## src/rtl/ahb_bm_pkg.sv

```systemverilog
// Shared AHB bus-matrix definitions: HTRANS/HBURST encodings and burst-length helper.
// Latency: n/a (types and constants only).
// Backpressure: n/a.
package ahb_bm_pkg;

  typedef enum logic [1:0] {
    HT_IDLE   = 2'b00,
    HT_BUSY   = 2'b01,
    HT_NONSEQ = 2'b10,
    HT_SEQ    = 2'b11
  } htrans_e;

  typedef enum logic [2:0] {
    HB_SINGLE = 3'b000,
    HB_INCR   = 3'b001,
    HB_WRAP4  = 3'b010,
    HB_INCR4  = 3'b011,
    HB_WRAP8  = 3'b100,
    HB_INCR8  = 3'b101,
    HB_WRAP16 = 3'b110,
    HB_INCR16 = 3'b111
  } hburst_e;

  // Beats remaining after the NONSEQ of a fixed-length burst; 0 for SINGLE/INCR.
  function automatic logic [3:0] burst_len_m1(input logic [2:0] burst);
    logic [3:0] len;
    case (burst)
      HB_WRAP4,  HB_INCR4:  len = 4'd3;
      HB_WRAP8,  HB_INCR8:  len = 4'd7;
      HB_WRAP16, HB_INCR16: len = 4'd15;
      default:              len = 4'd0;
    endcase
    return len;
  endfunction

endpackage

```

## src/rtl/ahb_rr_pick.sv

```systemverilog
// Round-robin picker: first set request strictly after 'last', wrapping.
// Latency: purely combinational.
// Backpressure: none; caller decides when to use the pick.
module ahb_rr_pick #(
  parameter int NUM_PORTS = 3,
  parameter int IDX_W     = 2
) (
  input  logic [NUM_PORTS-1:0] req,
  input  logic [IDX_W-1:0]     last,
  output logic [IDX_W-1:0]     winner,
  output logic                 any
);

  // Scan last+1 .. last+NUM_PORTS; the owner itself is checked last so it only wins when alone.
  always_comb begin
    int  idx;
    logic found;
    winner = '0;
    found  = 1'b0;
    any    = |req;
    for (int k = 1; k <= NUM_PORTS; k++) begin
      idx = int'(last) + k;
      if (idx >= NUM_PORTS) idx = idx - NUM_PORTS;
      if (!found && req[idx]) begin
        winner = IDX_W'(idx);
        found  = 1'b1;
      end
    end
  end

endmodule

```

## src/rtl/ahb_output_arbiter_dma.sv

```systemverilog
// Output-stage arbiter: round-robin address-phase ownership held across locks/bursts.
// Latency: grant visible one HCLK after the request edge; data owner lags one more HREADYM edge.
// Backpressure: all state frozen while HREADYM is low.
module ahb_output_arbiter_dma
  import ahb_bm_pkg::*;
#(
  parameter int NUM_PORTS = 3,
  parameter int IDX_W     = 2
) (
  input  logic                 HCLK,
  input  logic                 HRESET,
  input  logic [NUM_PORTS-1:0] req,
  input  logic [1:0]           trans_cur,
  input  logic [2:0]           burst_cur,
  input  logic                 lock_cur,
  input  logic                 HREADYM,
  output logic [IDX_W-1:0]     addr_in_port,
  output logic                 no_port,
  output logic [NUM_PORTS-1:0] active,
  output logic [IDX_W-1:0]     data_in_port,
  output logic                 data_active
);

  logic [IDX_W-1:0] grant_q, grant_d;
  logic [IDX_W-1:0] last_q, last_d;
  logic             no_port_q, no_port_d;
  logic [3:0]       beat_cnt_q, beat_cnt_d;
  logic             incr_flag_q, incr_flag_d;
  logic [IDX_W-1:0] data_in_port_q;
  logic             data_active_q;

  logic             accepted;
  logic             rel;
  logic [IDX_W-1:0] pick_winner;
  logic             pick_any;

  ahb_rr_pick #(
    .NUM_PORTS(NUM_PORTS),
    .IDX_W    (IDX_W)
  ) u_pick (
    .req   (req),
    .last  (last_q),
    .winner(pick_winner),
    .any   (pick_any)
  );

  // Hold/release decision in priority order, then round-robin re-arbitration on release.
  always_comb begin
    grant_d     = grant_q;
    last_d      = last_q;
    no_port_d   = no_port_q;
    beat_cnt_d  = beat_cnt_q;
    incr_flag_d = incr_flag_q;
    rel         = 1'b0;
    accepted    = !no_port_q && req[grant_q] && trans_cur[1];

    if (!no_port_q && lock_cur && req[grant_q]) begin
      rel = 1'b0;
    end else if (accepted && trans_cur == HT_NONSEQ) begin
      if (burst_cur == HB_SINGLE) begin
        rel = 1'b1;
      end else if (burst_cur == HB_INCR) begin
        incr_flag_d = 1'b1;
        beat_cnt_d  = 4'd0;
      end else begin
        // A fresh fixed burst supersedes any previous undefined-length burst.
        incr_flag_d = 1'b0;
        beat_cnt_d  = burst_len_m1(burst_cur);
      end
    end else if (accepted && trans_cur == HT_SEQ) begin
      if (incr_flag_q) begin
        rel = 1'b0;
      end else if (beat_cnt_q > 4'd1) begin
        beat_cnt_d = beat_cnt_q - 4'd1;
      end else begin
        // Last beat, or a stray SEQ with no burst in flight.
        rel = 1'b1;
      end
    end else if (!no_port_q && trans_cur == HT_BUSY && req[grant_q]
                 && (beat_cnt_q != 4'd0 || incr_flag_q)) begin
      rel = 1'b0;
    end else begin
      rel = 1'b1;
    end

    if (rel) begin
      beat_cnt_d  = 4'd0;
      incr_flag_d = 1'b0;
      if (pick_any) begin
        grant_d   = pick_winner;
        last_d    = pick_winner;
        no_port_d = 1'b0;
      end else begin
        no_port_d = 1'b1;
      end
    end
  end

  // State register; only HREADYM-qualified edges advance address and data phases.
  always_ff @(posedge HCLK) begin
    if (HRESET) begin
      grant_q        <= '0;
      last_q         <= IDX_W'(NUM_PORTS - 1);
      no_port_q      <= 1'b1;
      beat_cnt_q     <= 4'd0;
      incr_flag_q    <= 1'b0;
      data_in_port_q <= '0;
      data_active_q  <= 1'b0;
    end else if (HREADYM) begin
      grant_q        <= grant_d;
      last_q         <= last_d;
      no_port_q      <= no_port_d;
      beat_cnt_q     <= beat_cnt_d;
      incr_flag_q    <= incr_flag_d;
      data_in_port_q <= grant_q;
      data_active_q  <= accepted;
    end
  end

  // One-hot owner indication back to the input-port decoders.
  always_comb begin
    active = '0;
    if (!no_port_q) active[grant_q] = 1'b1;
  end

  assign addr_in_port = grant_q;
  assign no_port      = no_port_q;
  assign data_in_port = data_in_port_q;
  assign data_active  = data_active_q;

endmodule

```

## config.mk

```make
export PLATFORM = ihp-sg13g2
export DESIGN_NAME = ahb_output_arbiter_dma
export DESIGN_NICKNAME = d
export VERILOG_FILES = /design/src/rtl/ahb_bm_pkg.sv /design/src/rtl/ahb_rr_pick.sv /design/src/rtl/ahb_output_arbiter_dma.sv
export SDC_FILE = /design/constraint.sdc
export NUM_CORES = 1
export LEC_CHECK = 0
export ABC_CLOCK_PERIOD_IN_PS = 1500
export BUFFER_PORTS_ARGS = -buffer_cell sg13g2_buf_2
export CAP_MARGIN = 0
export CORE_UTILIZATION = 25
export CTS_CLUSTER_DIAMETER = 50
export DETAILED_ROUTE_END_ITERATION = 6
export PLACE_DENSITY = 0.45
export SETUP_SLACK_MARGIN = 0.1
export SYNTH_ARGS = -nofsm -noshare
export SYNTH_HDL_FRONTEND = slang
export SYNTH_HIERARCHICAL = 1
export SYNTH_SLANG_ARGS = --single-unit
```

## constraint.sdc

```tcl
create_clock -name HCLK -period 1.5 [get_ports HCLK]
set_input_delay 0.225 -clock HCLK [delete_from_list [all_inputs] [get_ports HCLK]]
set_output_delay 0.225 -clock HCLK [all_outputs]
set_load 0.1 [all_outputs]
```

==> flow_metrics.env, run 1 <==
export IMPL_critPathKind="reg -> reg"
export IMPL_drv_cap=0
export IMPL_ys_warn_count=4
export IMPL_core_um2=5840
export IMPL_p_sw_uw=170
export IMPL_p_per_area_nw_per_um2=397
export IMPL_detail_route_wl_per_cell_um=21.8
export IMPL_hp_class="in -> reg"
export IMPL_dpl_instance_area_um2=1800
export IMPL_nWellTaps=0
export IMPL_grt_pass1_wl_um=5070
export IMPL_ant_nets=0
export IMPL_fin_nets=162
export IMPL_syn_to_final_growth_pct=21.8
export IMPL_maxSlewViolCount=0
export IMPL_fp_dieH_um=113
export IMPL_via_per_inst=5.58
export IMPL_tns_ns=0
export IMPL_slew_headroom_pct=86.5
export IMPL_synth_seq_cells=12
export IMPL_timing_critical_path_mode_cell="and2_1"
export IMPL_layout_min_cycle_time_ns=1.30
export IMPL_vias=832
export IMPL_power_total_uw=736
export IMPL_yosys_area_top_type="dfrbpq_1"
export IMPL_comb_power_share_pct=17.0
export IMPL_sequentialPowerShare_pct=61.3
export IMPL_numCtsBuffers=3
export IMPL_root_buffer="buf_4"
export IMPL_peakVddDrop_v=0.00136
export IMPL_worstPathCellList="mux2_1 > mux2_2 > and2_1 > a221oi_1 > buf_2 > and2_1 > o21ai_1"
export IMPL_finalHoldViolations=0
export IMPL_r2r_cells=7
export IMPL_dr_pass1_iters=4
export IMPL_synth_area_um2=1520
export IMPL_rsz0062_at_grt="false"
export IMPL_yosysTopAreaCellShare_pct=38.7
export IMPL_cp_start_kind="register"
export IMPL_fin_skew_ns=0.00446
export IMPL_max_freq_ghz=0.772
export IMPL_overflow=0
export IMPL_drc=0
export IMPL_clk_path_buf_depth=2
export IMPL_internal_power_uw=566
export IMPL_clock_latency_ns=0.18
export IMPL_setup_violations=0
export IMPL_cp_end_kind="register"
export IMPL_core_rowCount=20
export IMPL_p_sw_share_pct=23.1
export IMPL_postCtsSetupBuffers=0
export IMPL_cp_depth=7
export IMPL_wl_metal4_um=87
export IMPL_multi_input_area_um2=873
export IMPL_tightest_slew_ns=0.339
export IMPL_chipWidth_um=113
export IMPL_port_buffers=20
export IMPL_antenna_cells=0
export IMPL_cp_top_family="multiplexers"
export IMPL_critical_path_buf_inv_count=1
export IMPL_metal2_length_um=1600
export IMPL_synth_distinct_cells=24
export IMPL_cts_tree="done"
export IMPL_crit_path_max_fanout=7
export IMPL_ys_seq_area_share_pct=38.7
export IMPL_clock_sinks=12
export IMPL_clk_pin_slew_worst_paths_ns=0.05
export IMPL_grt_max_degree=9
export IMPL_regArea_um2=591
export IMPL_place_hpwl_um=2610
export IMPL_ios=21
export IMPL_first_global_vias=843
export IMPL_synth_area_top_cells="dfrbpq_1 39%, a21oi_1 8.4%, nor2_1 5.3%"
export IMPL_final_area_um2=1850
export IMPL_clkPwrFrac_pct=21.7
export IMPL_grt_antenna_before_repair=0
export IMPL_synthFlopType="dfrbpq_1"
export IMPL_die_area_um2=12800
export IMPL_arrival_ns=1.36
export IMPL_drv_fanout=0
export IMPL_fin_crit_sh_pct=86.4
export IMPL_initial_utilization_pct=26.0
export IMPL_cp_slowest_cell="dfrbpq_1"
export IMPL_holdPathStages=2
export IMPL_outcome="finished, final reports clean"
export IMPL_critical_path_required_ns=1.57
export IMPL_fillCellCount=410
export IMPL_layout_drive_gt1_share_pct=20.1
export IMPL_drt_iter0_drc=43
export IMPL_dr_wl_metal3_um=1570
export IMPL_ctsHtreeMaxLevel=1
export IMPL_syn_avg_cell_area_um2=13.5
export IMPL_gp_congestion=0.506
export IMPL_track_usage_pct=3.69
export IMPL_wl_um=3250
export IMPL_max_stage_delay_ns=0.24
export IMPL_cellLeakagePower_nw=253
export IMPL_syn_inst=113
[per-stage QoR]
stage | hold WS, ns | cells | utilization [%] | worst slack, ns
floorplan | 0.296 | 124 | - | -0.0227
global placement | 0.292 | 145 | 30.8 | 0.164
detailed placement | 0.303 | 145 | 30.8 | 0.169
CTS | 0.208 | 149 | 31.7 | 0.163
global route | 0.223 | 149 | 31.7 | 0.132
finish | 0.216 | 149 | 31.7 | 0.205
[layer usage]
layer	vias up	part of all wire, %	GRT usage [%]
Metal1	458	-	-
Metal3	17	48	6.56
Metal2	357	49	8.40
Metal5	-	0	0
Metal4	0	2.7	0
[cell usage in the layout, fill, tap and decap left out, drive strengths merged, types with 4 or more instances in the layout]
cell,n
nor2,11
nand4,4
nor3,5
buf,28
o21ai,6
nand2b,8
a21oi,14
tiehi,12
nor2b,4
or2,5
dfrbpq,12
nand3,4
and2,4
nand2,9
inv,7
a21o,6
[cell families after synthesis]
kind of cell / after synthesis / share of synthesized area (%)
AND/OR/NAND/NOR: 59 / 35.1
AO/OA/AOI/OAI: 29 / 19.3
flip-flops: 12 / 38.7
buffers and inverters: 10 / 3.94
multiplexers: 2 / 2.51
other: 1 / 0.477
[layout make-up]
type / instances / area share, %
Clock buffer: 4 / 2.74
Inverter: 7 / 2.06
Multi-Input combinational cell: 90 / 47.1
Sequential cell: 12 / 31.9
Tie cell: 12 / 4.70
Timing Repair Buffer: 24 / 11.5
[flip-flops by register name, indices dropped and copies added (netlist names)]
register and count:
beat_cnt_q 4, addr_in_port 2, data_in_port 2, data_active 1
incr_flag_q 1, last_q 1, no_port 1
[synthesized netlist by cell type, types with 2 or more instances]
| master | instances |
|---|---|
| dfrbpq_1 | 12 |
| nand4_1 | 4 |
| nor2b_1 | 4 |
| o21ai_1 | 6 |
| nand3b_1 | 2 |
| a21o_1 | 6 |
| or2_1 | 5 |
| and2_1 | 4 |
| inv_1 | 7 |
| buf_1 | 3 |
| a22oi_1 | 2 |
| nand2b_1 | 8 |
| and3_1 | 2 |
| nand2_1 | 9 |
| a21oi_1 | 14 |
| nand3_1 | 4 |
| nor3_1 | 4 |
| nor2_1 | 11 |
[power groups by stage]
stage	Sequential (mW)	Combinational, mW	Clock, mW
6_report	0.451	0.125	0.160
3_3_place_gp	0.457	0.124	0
4_1_cts	0.450	0.125	0.172
2_1_floorplan	0.471	0.0737	0
5_1_grt	0.451	0.137	0.184
3_5_place_dp	0.457	0.124	0
[path summary, 6_finish.rpt]
check                                     start              end  slack [ns]
worst max register to register  addr_in_port[0]          no_port        0.20
worst min register to register  data_in_port[0]  data_in_port[0]        0.31
worst max-delay path            addr_in_port[0]          no_port        0.20
worst min-delay path                     HRESET  addr_in_port[0]        0.22
[repair_timing]
item / in CTS / in global routing
setup endpoints to repair: 0 / 1
resized for setup: 0 / 1
endpoints found under the hold margin: 0 / 0
hold buffers: 0 / 0
Note: power is estimated with default switching activity, not from simulation.
==> run 2: changes to the inputs <==
Settings changed: CTS_CLUSTER_SIZE set to 7, MAX_ROUTING_LAYER set to Metal4.
==> run 2 against run 1 <==
  * Combinational power about the same
  * Largest cell class unchanged
  * Count of clock-buffer cells in the layout stayed put
  * First-iteration DRC count fell by 14%
  * Total power about the same
  * Design area unchanged
  * Clock power is essentially flat
  * Flip-flop and latch count unchanged
  * Wire length hardly changed
  * Cell count unchanged
  * Largest power group unchanged
==> flow_metrics.env, run 2 (same netlist as run 1, synthesis figures left out) <==
export IMPL_grt_antenna_before_repair=0
export IMPL_final_cell_mix="21 x buf_2, 14 x a21oi_1, 12 x tiehi"
export IMPL_ctsHtreeMaxLevel=1
export IMPL_clock_sinks=12
export IMPL_wl_um=3260
export IMPL_ios=21
export IMPL_p_sw_uw=170
export IMPL_slew_headroom_pct=86.5
export IMPL_finalHoldViolations=0
export IMPL_first_global_vias=847
export IMPL_grt_pass1_wl_um=5080
export IMPL_dp_slack_ns=0.169
export IMPL_dr_wl_metal3_um=1570
export IMPL_sequentialPowerShare_pct=61.2
export IMPL_critical_path_required_ns=1.57
export IMPL_fillCellCount=410
export IMPL_via_per_inst=5.54
export IMPL_finalHoldWorstSlack_ns=0.217
export IMPL_p_sw_share_pct=23.1
export IMPL_ant_nets=0
export IMPL_core_rowCount=20
export IMPL_final_area_um2=1850
export IMPL_nWellTaps=0
export IMPL_cp_start_kind="register"
export IMPL_dpl_instance_area_um2=1800
export IMPL_layout_drive_gt1_share_pct=20.1
export IMPL_track_usage_pct=5.15
export IMPL_metal2_length_um=1590
export IMPL_largest_reg_flops=4
export IMPL_die_area_um2=12800
export IMPL_antenna_cells=0
export IMPL_overflow=0
export IMPL_tns_ns=0
export IMPL_clkPwrFrac_pct=21.7
export IMPL_clk_pin_slew_worst_paths_ns=0.05
export IMPL_tightest_slew_ns=0.339
export IMPL_post_route_worst_setup_slack_ns=0.205
export IMPL_numCtsBuffers=3
export IMPL_drv_cap=0
export IMPL_maxSlewViolCount=0
export IMPL_outcome="finished, final reports clean"
export IMPL_initial_utilization_pct=26.0
export IMPL_dr_pass1_iters=4
export IMPL_peakVddDrop_v=0.00136
export IMPL_detail_route_wl_per_cell_um=21.8
export IMPL_postCtsSetupBuffers=0
export IMPL_chipWidth_um=113
export IMPL_root_buffer="buf_4"
export IMPL_fin_skew_ns=0.00452
export IMPL_syn_to_final_growth_pct=21.8
export IMPL_place_hpwl_um=2610
export IMPL_fp_dieH_um=113
export IMPL_critPathKind="reg -> reg"
export IMPL_fin_crit_sh_pct=86.3
export IMPL_cp_end_kind="register"
export IMPL_final_common_cell="buf_2"
export IMPL_core_um2=5840
export IMPL_top_register="beat_cnt_q"
export IMPL_wl_metal4_um=89
export IMPL_regArea_um2=591
export IMPL_clk_path_buf_depth=2
export IMPL_multi_input_area_um2=873
export IMPL_port_buffers=20
export IMPL_comb_power_share_pct=17.1
export IMPL_drv_fanout=0
export IMPL_max_freq_ghz=0.772
export IMPL_cts_tree="done"
export IMPL_rsz0062_at_grt="false"
export IMPL_power_total_uw=736
export IMPL_rrSetupSlack_ns=0.20
export IMPL_internal_power_uw=566
export IMPL_grt_max_degree=9
export IMPL_drt_iter0_drc=37
export IMPL_p_per_area_nw_per_um2=397
export IMPL_cellLeakagePower_nw=253
export IMPL_hp_class="in -> reg"
export IMPL_gp_congestion=0.628
export IMPL_crit_path_max_fanout=7
export IMPL_clock_latency_ns=0.18
export IMPL_setup_violations=0
export IMPL_drc=0
export IMPL_layout_min_cycle_time_ns=1.30
export IMPL_vias=825
export IMPL_fin_nets=162
export IMPL_arrival_ns=1.36
-- run 2: cell counts in the layout (fill, tap and decap cells not counted) --
No cell type changed its count.
-- run 2: worst paths after layout --
check	start	end	cells past startpoint
hold reg to reg	data_in_port[0]	data_in_port[0]	2
hold / removal	HRESET	addr_in_port[0]	2
setup reg to reg	addr_in_port[0]	no_port	7
setup / recovery	addr_in_port[0]	no_port	7
-- run 2: cell type report --
type | count | area share (%)
sequential | 12 | 31.9
multi-input combinational | 90 | 47.1
tie | 12 | 4.70
inverter | 7 | 2.06
clock buffer | 4 | 2.74
timing repair buffer | 24 | 11.5
-- run 2: what timing repair did --
| action | CTS | global route |
|---|---|---|
| hold buffers | 0 | 0 |
| endpoints found under the hold margin | 0 | 0 |
| gates resized for setup | 0 | 1 |
| endpoints found under the setup margin | 0 | 1 |
-- run 2: worst max-delay path, stage by stage (launching register included) --
cell      delay, ns
dfrbpq_1       0.24
mux2_1         0.18
mux2_2         0.16
and2_1         0.12
a221oi_1       0.15
buf_2          0.15
and2_1         0.12
o21ai_1        0.06
-- run 2: layer usage --
metal / share of wire [%] / global-route usage, %
Metal5: 0 / -
Metal4: 2.7 / 0
Metal3: 48 / 6.53
Metal2: 49 / 8.47
-- run 2: metrics by stage --
stage          std cells  util, %
3_5_place_dp         145     30.8
6_report             149     31.7
2_1_floorplan        124        -
4_1_cts              149     31.7
3_3_place_gp         145     30.8
5_1_grt              149     31.7
-- run 2: power groups by stage --
stage | Sequential, mW | Combinational [mW] | Clock, mW
floorplan | 0.471 | 0.0737 | 0
global placement | 0.457 | 0.124 | 0
detailed placement | 0.457 | 0.124 | 0
CTS | 0.450 | 0.125 | 0.172
global route | 0.451 | 0.137 | 0.184
finish | 0.451 | 0.126 | 0.160
